==> src/rtl/channel_addr_count_if.sv <==
// Register-programming and transfer-step bus for one DMA address/count channel.
// Signal names match the legacy port names so existing connections map one-to-one.
interface channel_addr_count_if;
    logic [7:0]  data_in;
    logic        wr_addr;
    logic        wr_count;
    logic        clear_ff;
    logic        auto_init;
    logic        addr_dec;
    logic        step;
    logic [15:0] currentAddress_out;
    logic [15:0] currentWordCount_out;
    logic        terminal_count;
    logic        done;
    logic        byte_ff;

    // Controller side: drives strobes/modes, observes channel state
    modport master (
        output data_in, wr_addr, wr_count, clear_ff, auto_init, addr_dec, step,
        input  currentAddress_out, currentWordCount_out, terminal_count, done, byte_ff
    );

    // Channel side
    modport slave (
        input  data_in, wr_addr, wr_count, clear_ff, auto_init, addr_dec, step,
        output currentAddress_out, currentWordCount_out, terminal_count, done, byte_ff
    );
endinterface

==> src/rtl/channel_addr_count.sv <==
// DMA channel address/word-count registers: byte-wise CPU programming through a
// shared byte pointer, per-transfer address/count update, terminal count with
// optional auto-initialisation from the base registers.
module channel_addr_count #(
    parameter logic [15:0] RESET_ADDR  = 16'h0000,
    parameter logic [15:0] RESET_COUNT = 16'h0000
) (
    input  logic                 CLK,
    input  logic                 RESET,
    channel_addr_count_if.slave  bus
);

    logic [15:0] base_addr_q, base_addr_d;
    logic [15:0] base_cnt_q,  base_cnt_d;
    logic [15:0] cur_addr_q,  cur_addr_d;
    logic [15:0] cur_cnt_q,   cur_cnt_d;
    logic        byte_ff_q,   byte_ff_d;
    logic        done_q,      done_d;
    logic        tc_q,        tc_d;
    logic        cpu_wr;

    assign cpu_wr = bus.wr_addr | bus.wr_count;

    // Next-state: CPU writes take priority; a step is only honoured on a cycle
    // with no write strobe and while the channel is not done.
    always_comb begin
        base_addr_d = base_addr_q;
        base_cnt_d  = base_cnt_q;
        cur_addr_d  = cur_addr_q;
        cur_cnt_d   = cur_cnt_q;
        byte_ff_d   = byte_ff_q;
        done_d      = done_q;
        tc_d        = 1'b0;

        if (bus.clear_ff) begin
            // clear_ff wins over a simultaneous write; the write is discarded
            byte_ff_d = 1'b0;
        end else if (cpu_wr) begin
            if (bus.wr_addr) begin
                if (byte_ff_q) begin
                    base_addr_d[15:8] = bus.data_in;
                    cur_addr_d[15:8]  = bus.data_in;
                end else begin
                    base_addr_d[7:0] = bus.data_in;
                    cur_addr_d[7:0]  = bus.data_in;
                end
            end
            if (bus.wr_count) begin
                if (byte_ff_q) begin
                    base_cnt_d[15:8] = bus.data_in;
                    cur_cnt_d[15:8]  = bus.data_in;
                end else begin
                    base_cnt_d[7:0] = bus.data_in;
                    cur_cnt_d[7:0]  = bus.data_in;
                end
                done_d = 1'b0;
            end
            byte_ff_d = ~byte_ff_q;
        end

        if (bus.step && !done_q && !cpu_wr) begin
            if (cur_cnt_q == '0) begin
                tc_d = 1'b1;
                if (bus.auto_init) begin
                    cur_addr_d = base_addr_q;
                    cur_cnt_d  = base_cnt_q;
                end else begin
                    cur_addr_d = bus.addr_dec ? cur_addr_q - 16'd1 : cur_addr_q + 16'd1;
                    cur_cnt_d  = cur_cnt_q - 16'd1;
                    done_d     = 1'b1;
                end
            end else begin
                cur_addr_d = bus.addr_dec ? cur_addr_q - 16'd1 : cur_addr_q + 16'd1;
                cur_cnt_d  = cur_cnt_q - 16'd1;
            end
        end
    end

    // State registers with synchronous reset overriding every strobe
    always_ff @(posedge CLK) begin
        if (RESET) begin
            base_addr_q <= RESET_ADDR;
            base_cnt_q  <= RESET_COUNT;
            cur_addr_q  <= RESET_ADDR;
            cur_cnt_q   <= RESET_COUNT;
            byte_ff_q   <= 1'b0;
            done_q      <= 1'b0;
            tc_q        <= 1'b0;
        end else begin
            base_addr_q <= base_addr_d;
            base_cnt_q  <= base_cnt_d;
            cur_addr_q  <= cur_addr_d;
            cur_cnt_q   <= cur_cnt_d;
            byte_ff_q   <= byte_ff_d;
            done_q      <= done_d;
            tc_q        <= tc_d;
        end
    end

    assign bus.currentAddress_out   = cur_addr_q;
    assign bus.currentWordCount_out = cur_cnt_q;
    assign bus.terminal_count       = tc_q;
    assign bus.done                 = done_q;
    assign bus.byte_ff              = byte_ff_q;

endmodule

==> src/flat_wrapper.sv <==
// flat-port wrapper written by rule: the top's interface ports become plain ports
module channel_addr_count_flat 
#(
    parameter logic [15:0] RESET_ADDR  = 16'h0000,
    parameter logic [15:0] RESET_COUNT = 16'h0000
)
  (CLK, RESET, bus_data_in, bus_wr_addr, bus_wr_count, bus_clear_ff, bus_auto_init, bus_addr_dec, bus_step, bus_currentAddress_out, bus_currentWordCount_out, bus_terminal_count, bus_done, bus_byte_ff);
  channel_addr_count_if bus_i ();
  input  logic CLK;
  input  logic RESET;
  input wire logic [$bits(bus_i.data_in)-1:0] bus_data_in;
  input wire logic [$bits(bus_i.wr_addr)-1:0] bus_wr_addr;
  input wire logic [$bits(bus_i.wr_count)-1:0] bus_wr_count;
  input wire logic [$bits(bus_i.clear_ff)-1:0] bus_clear_ff;
  input wire logic [$bits(bus_i.auto_init)-1:0] bus_auto_init;
  input wire logic [$bits(bus_i.addr_dec)-1:0] bus_addr_dec;
  input wire logic [$bits(bus_i.step)-1:0] bus_step;
  output wire logic [$bits(bus_i.currentAddress_out)-1:0] bus_currentAddress_out;
  output wire logic [$bits(bus_i.currentWordCount_out)-1:0] bus_currentWordCount_out;
  output wire logic [$bits(bus_i.terminal_count)-1:0] bus_terminal_count;
  output wire logic [$bits(bus_i.done)-1:0] bus_done;
  output wire logic [$bits(bus_i.byte_ff)-1:0] bus_byte_ff;
  assign bus_i.data_in = bus_data_in;
  assign bus_i.wr_addr = bus_wr_addr;
  assign bus_i.wr_count = bus_wr_count;
  assign bus_i.clear_ff = bus_clear_ff;
  assign bus_i.auto_init = bus_auto_init;
  assign bus_i.addr_dec = bus_addr_dec;
  assign bus_i.step = bus_step;
  assign bus_currentAddress_out = bus_i.currentAddress_out;
  assign bus_currentWordCount_out = bus_i.currentWordCount_out;
  assign bus_terminal_count = bus_i.terminal_count;
  assign bus_done = bus_i.done;
  assign bus_byte_ff = bus_i.byte_ff;
  channel_addr_count #(.RESET_ADDR(RESET_ADDR), .RESET_COUNT(RESET_COUNT)) u_core (.CLK(CLK), .RESET(RESET), .bus(bus_i));
endmodule
==> config.mk <==
export PLATFORM = asap7
export DESIGN_NAME = channel_addr_count_flat
export DESIGN_NICKNAME = d
export VERILOG_FILES = /design/src/rtl/channel_addr_count_if.sv /design/src/rtl/channel_addr_count.sv /design/src/flat_wrapper.sv
export SDC_FILE = /design/constraint.sdc
export NUM_CORES = 1
export LEC_CHECK = 0
export BUFFER_PORTS_ARGS = -buffer_cell BUFx2_ASAP7_75t_R
export CORE_ASPECT_RATIO = 0.5
export CORE_MARGIN = 1
export CORE_UTILIZATION = 31
export CORNER = BC
export CTS_CLUSTER_DIAMETER = 20
export DETAILED_ROUTE_END_ITERATION = 7
export GPL_TIMING_DRIVEN = 0
export PLACE_DENSITY = 0.57
export SYNTH_ARGS = -nofsm -noshare
export SYNTH_HDL_FRONTEND = slang
export SYNTH_SLANG_ARGS = --single-unit
==> constraint.sdc <==
# times in ps, capacitances in fF
create_clock -name CLK -period 342 [get_ports CLK]
set_clock_uncertainty 15 [all_clocks]
set_input_delay 51.3 -clock CLK [delete_from_list [all_inputs] [get_ports CLK]]
set_output_delay 51.3 -clock CLK [all_outputs]
set_load 1 [all_outputs]
==> flow_summary.yaml, run 1 <==
pwr:
  p_leak_uw: 0.0446
  total_power_uw: 814
  clock_power_share_pct: 24.5
  cellPowerDensity_nw_per_um2: 11400
  swShare_pct: 32.0
  intPower_uw: 553
  p_seq_share_pct: 41.9
  ir_worst_vdd_uv: 1970
  power_frac_comb_pct: 33.6
  power_switching_uw: 261
synth:
  synth_adder_area_share_pct: 0.317
  synth_comb_area_leader: "compound AO/OA/AOI/OAI gates"
  ys_seq_area_share_pct: 30.3
  yosys.area_share.simple_pct: 23.4
  synthXorXnorAreaFrac_pct: 7.97
  syn_area_um2: 64.4
  synth-compound-area-share_pct: 28.9
  synth_cell_types: 37
  synthesis.nets: 525
  ys_ff_latch: 67
  yosys_warnings: 1
  syn_area_per_cell_um2: 0.127
  postSynthCellCount: 508
clocking:
  root_buffer: "BUFx4"
  cts_buffers: 9
  clockBufferDepth: 2
  cts_hold_buf: 0
  insertion_delay_ps: 48
  cts.htree.levels: 3
  clkSinkCount: 67
  cts_tree: "built"
  path_clk_slew_ps: 18
  cts_setup_buffers: 0
  post_cts_resized: 0
floorplanning:
  core-area_um2: 203
  die-area_um2: 273
  io_pins: 51
  die_w_um: 22.4
  num_rows: 37
  initial_core_util_pct: 31.7
  die_h_um: 12.2
sta:
  finalSetupViolations: 0
  fmax_ghz: 3.52
  final-hold-violation-count: 0
  slew_violations: 0
  period_share_pct: 83.0
  worst_pin_slew_ps: 68.1
  hold_ws_ps: 7.01
  fin_tns_setup_ps: 0
  rsz0062_at_grt: "false"
  relSlewSlack_pct: 78.7
  period_minus_slack_ps: 284
placed_design:
  io_buffers: 49
  placed_cell_area_um2: 70.2
  hpwl_um: 1150
  gp_congestion: 0.563
layout:
  fill_cells: 1031
  regArea_um2: 19.5
  final_nets: 585
  area_growth_pct: 11.2
  drive_above_1_share_pct: 40.3
  mostFrequentLayoutCell: "BUFx2"
  most-common-layout-cells: "BUFx2 (90), DFFHQNx1 (67), INVx1 (51)"
  diodes: 0
  fin_util_pct: 35.2
  multiInputGateArea_um2: 39.1
  stdcell_area_um2: 71.7
status:
  status: "finished, final reports clean"
detailed_routing:
  drc_errors: 0
  via_count: 4914
  drtIter0Drc: 134
  wl_um: 1570
  dr.pass1.iters: 4
  drtAntennaViolNets: 0
  wl_m3_um: 747
  via_per_inst: 7.60
  routedWlPerCell_um: 2.43
  wl_m4_um: 100
  wl_m2_um: 666
grt:
  grt_pass1_wl_um: 2380
  grt_usage_pct: 6.98
  grt_max_degree: 12
  overflow: 0
  grt_pass1_vias: 4423
worst_setup_path:
  end_kind: "flip-flop"
  rr_endpoint: "u_core.bus.currentAddress_out[14]"
  path_max_fanout: 10
  reg2reg_slack_ps: 58
  critical_path_class: "flip-flop to flip-flop"
  cp_data_required_time_ps: 373
  critPathArrivalTime_ps: 314
  worstReg2RegStart: "u_core.bus.currentAddress_out[0]"
  cp-endpoint: "u_core.bus.currentAddress_out[14]"
  r2r_cells: 9
  cp-start-kind: "flip-flop"
  startpoint: "u_core.bus.currentAddress_out[0]"
worst_hold_path:
  hold_path_class: "input pin to flip-flop"
run:
  maxCapViolations: 0
## sequential cells by signal, summed over array words and instances (netlist names)
signal,cells
u_core.base_addr_q,16
u_core.base_cnt_q,16
u_core.bus.byte_ff,1
u_core.bus.currentAddress_out,16
u_core.bus.currentWordCount_out,16
u_core.bus.done,1
u_core.bus.terminal_count,1
## metrics by stage
stage | std cells | setup slack, ps
floorplan | 508 | 73.9
global placement | 631 | 59.1
detailed placement | 631 | 56.9
CTS | 647 | 59.9
global route | 647 | 53.8
finish | 647 | 58.2
## critical path, cell delays in order, from the launching register on
cell      delay [ps]
DFFHQNx1          37
BUFx2             26
INVx1             17
FAx1              38
AND4x1            34
AND5x1            36
OA21x2            18
OA21x2            16
XNOR2x2           25
OA21x2            16
## per-layer routing
metal	vias to the layer above	GRT usage [%]	share of wire [%]
M2	2701	16.3	42
M4	59	1.62	6.4
M6	0	0	0
M7	-	0	0
M3	256	13.7	48
M5	0	2.27	3.6
M1	1898	-	-
## worst min path at each step
stage	cells after the start	endpoint	start
detailed placement	1	u_core.base_addr_q[12]	u_core.base_addr_q[12]
global placement	1	u_core.base_addr_q[0]	u_core.base_addr_q[0]
global route	3	u_core.bus.byte_ff	bus_clear_ff
CTS	3	u_core.bus.byte_ff	bus_clear_ff
finish	3	u_core.bus.byte_ff	bus_clear_ff
floorplan	1	u_core.base_addr_q[0]	u_core.base_addr_q[0]
## layout make-up
| class | count | share of cell area (%) |
|---|---|---|
| multi-input cells | 346 | 54.5 |
| flip-flops and latches | 67 | 27.3 |
| plain buffers | 44 | 5.00 |
| repair buffers | 49 | 4.98 |
| inverters | 51 | 3.11 |
| well taps | 74 | 3.01 |
| clock buffers | 12 | 1.71 |
| clock inverters | 4 | 0.407 |
## synthesized netlist by cell type, drive strengths merged
cell    number  area [µm²]
XOR2         3       0.481
OR5          5       0.583
OR4          5       0.510
AOI221       1       0.204
AND3        17        1.49
NOR2        28        2.45
OA211       36        4.20
OAI21        4       0.467
XNOR2       29        4.65
OR2          9       0.787
OA33         1       0.146
OR3         14        1.22
NAND3        2       0.321
OA21        17        1.74
NAND2       35        3.06
AO221        4       0.598
FA           1       0.204
OA31         1       0.219
AOI211      30        5.25
AO32         2       0.233
AO21        45        3.94
AND5         5       0.933
BUF         44        3.59
INV         51        2.23
DFFHQN      67        19.5
AO22         1       0.131
AOI21       11        1.28
AND2        21        1.84
AO211        1       0.233
AND4        17        1.75
NOR3         1       0.160
## power groups by stage
stage	logic, µW	clock network [µW]	registers, µW
2_1_floorplan	228	0	349
3_3_place_gp	273	0	351
3_5_place_dp	273	0	351
4_1_cts	275	200	341
5_1_grt	285	210	342
6_report	274	199	341
## cells by family after synthesis
logic type	count (synthesis)
flip-flops	67
adder cells (fa/ha/maj)	1
AND/OR/NAND/NOR	159
buffers and inverters	95
XOR/XNOR	32
AO/OA/AOI/OAI	154
No activity file was read; power rests on OpenSTA's default activity.
==> run 2, diff against run 1 <==
- PLACE_DENSITY: 0.57 -> 0.59
- clock period: 342 -> 230 ps (I/O delays scaled with it)
==> run 2 against run 1 <==
Largest cell class unchanged. Register-to-register slack got worse by 75 ps. Count of clock-buffer cells in the layout did not move. Sequential cell count stayed put. Fmax up 15%. Non-clock buffer count increased by 35. Hold slack lost 5.3 ps. The run now ends with setup timing unresolved. Critical path type unchanged. Combinational power grew 62%. Global-route usage about the same. Wire length grew 1.4%.
==> flow_summary.yaml, run 2 (synthesized netlist as in run 1, its figures left out) <==
status:
  status: "finished with violations"
  violations: "setup timing"
layout:
  mostFrequentLayoutCell: "BUFx2"
  fill_cells: 992
  most-common-layout-cells: "BUFx2 (100), DFFHQNx1 (60), INVx1 (49)"
  drive_above_1_share_pct: 45.7
  area_growth_pct: 17.5
  diodes: 0
  fin_util_pct: 37.2
  instances_no_fill: 682
  stdcell_area_um2: 75.7
  final_nets: 620
clocking:
  clkSinkCount: 67
  root_buffer: "BUFx4"
  cts.htree.levels: 3
  clockBufferDepth: 2
  cts_buffers: 9
  path_clk_slew_ps: 18
  insertion_delay_ps: 48
  cts_tree: "built"
pwr:
  power_switching_uw: 406
  p_seq_share_pct: 37.3
  p_leak_uw: 0.0488
  clock_power_share_pct: 29.8
  power_frac_comb_pct: 32.8
  swShare_pct: 30.1
  cellPowerDensity_nw_per_um2: 17800
  intPower_uw: 944
  ir_worst_vdd_uv: 4230
detailed_routing:
  via_count: 5039
  wl_m4_um: 100
  routedWlPerCell_um: 2.34
  drtIter0Drc: 140
  dr.pass1.iters: 3
  via_per_inst: 7.39
  wl_um: 1590
  wl_m2_um: 681
  drtAntennaViolNets: 0
  wl_m3_um: 768
  drc_errors: 0
grt:
  grt_pass1_wl_um: 2390
  grt_usage_pct: 7.00
  overflow: 0
  grt_max_degree: 13
  grt_pass1_vias: 4413
sta:
  final-hold-violation-count: 0
  rsz0062_at_grt: "true"
  relSlewSlack_pct: 85.0
  setup_slack_ps: -17.3
  period_share_pct: 108
  worst_pin_slew_ps: 48.1
  fmax_ghz: 4.04
  slew_violations: 0
  period_minus_slack_ps: 247
  finalSetupViolations: 5
worst_hold_path:
  worstHoldPathCells: 4
  hold_path_class: "input pin to flip-flop"
worst_setup_path:
  reg2reg_slack_ps: -17
  critical_path_class: "flip-flop to flip-flop"
  path_max_fanout: 4
  worstReg2RegStart: "u_core.bus.currentAddress_out[0]"
  end_kind: "flip-flop"
  cp-endpoint: "u_core.bus.currentAddress_out[14]"
  cp_data_required_time_ps: 261
  cp-start-kind: "flip-flop"
  rr_endpoint: "u_core.bus.currentAddress_out[14]"
  critPathArrivalTime_ps: 278
  r2r_cells: 9
  startpoint: "u_core.bus.currentAddress_out[0]"
floorplanning:
  die-area_um2: 273
  io_pins: 51
  initial_core_util_pct: 31.7
  die_h_um: 12.2
  num_rows: 37
  die_w_um: 22.4
  core-area_um2: 203
placed_design:
  io_buffers: 49
  gp_congestion: 0.563
  placed_cells: 631
  hpwl_um: 1130
  place_ws_ps: -42.5
  placed_cell_area_um2: 70.3
run:
  maxCapViolations: 0
## run 2: changes by cell type in the layout (fill, tap and decap cells not counted), sizes merged
cell	before	now
BUF	105	140
## run 2: area by class of cell
class | count | area, µm² | area share (%)
Sequential cell | 67 | 19.6 | 25.9
Clock buffer | 12 | 1.87 | 2.46
Inverter | 51 | 2.29 | 3.02
Multi-Input combinational cell | 346 | 39.3 | 51.9
Tap cell | 74 | 2.16 | 2.85
Buffer | 43 | 3.54 | 4.68
Timing Repair Buffer | 85 | 6.62 | 8.74
Clock inverter | 4 | 0.321 | 0.424
## run 2: critical path: stages (launching register included)
cell      delay, ps
DFFHQNx1         41
BUFx6f           15
INVx4             5
FAx1             24
AND4x2           37
AND5x2           32
OA21x2           17
OA21x2           16
XNOR2x2          25
OA21x2           16
## run 2: power by group through the flow
stage | clock [µW] | sequential, µW | combinational, µW
6_report | 403 | 504 | 443
5_1_grt | 420 | 506 | 461
4_1_cts | 405 | 505 | 430
3_5_place_dp | 0 | 523 | 407
3_3_place_gp | 0 | 523 | 406
2_1_floorplan | 0 | 519 | 341
## run 2: worst min-delay path by stage
stage / startpoint / endpoint
after global routing: bus_auto_init / u_core.bus.done
final: bus_auto_init / u_core.bus.done
after global placement: u_core.base_addr_q[0] / u_core.base_addr_q[0]
after CTS: bus_data_in[3] / u_core.base_addr_q[3]
after detailed placement: u_core.base_addr_q[12] / u_core.base_addr_q[12]
after floorplan: bus_clear_ff / u_core.bus.byte_ff
## run 2: per-stage QoR
stage                     TNS [ps]  hold WS (ps)  power [µW]
after floorplan              -82.0          23.1         860
after global placement        -286          24.3         930
after detailed placement      -321          24.6         930
after CTS                    -37.6         0.121        1340
after global routing         -83.0         0.139        1390
final                        -39.4          1.73        1350
## run 2: routing by layer
layer,part of all wire (%),global-route usage (%)
M2,43,16.5
M3,48,14.1
M4,6.3,1.63
M5,2.7,1.64
M6,0,0
M7,0,0
## run 2: what timing repair did
action / 4_1_cts / 5_1_grt
gates resized for setup: 5 / 5
pin swaps: 7 / 16
endpoints found under the setup margin: 23 / 18
gates cloned: 0 / 0
setup buffers: 14 / 12
hold buffers: 10 / 1
hold endpoints to repair: 25 / 2
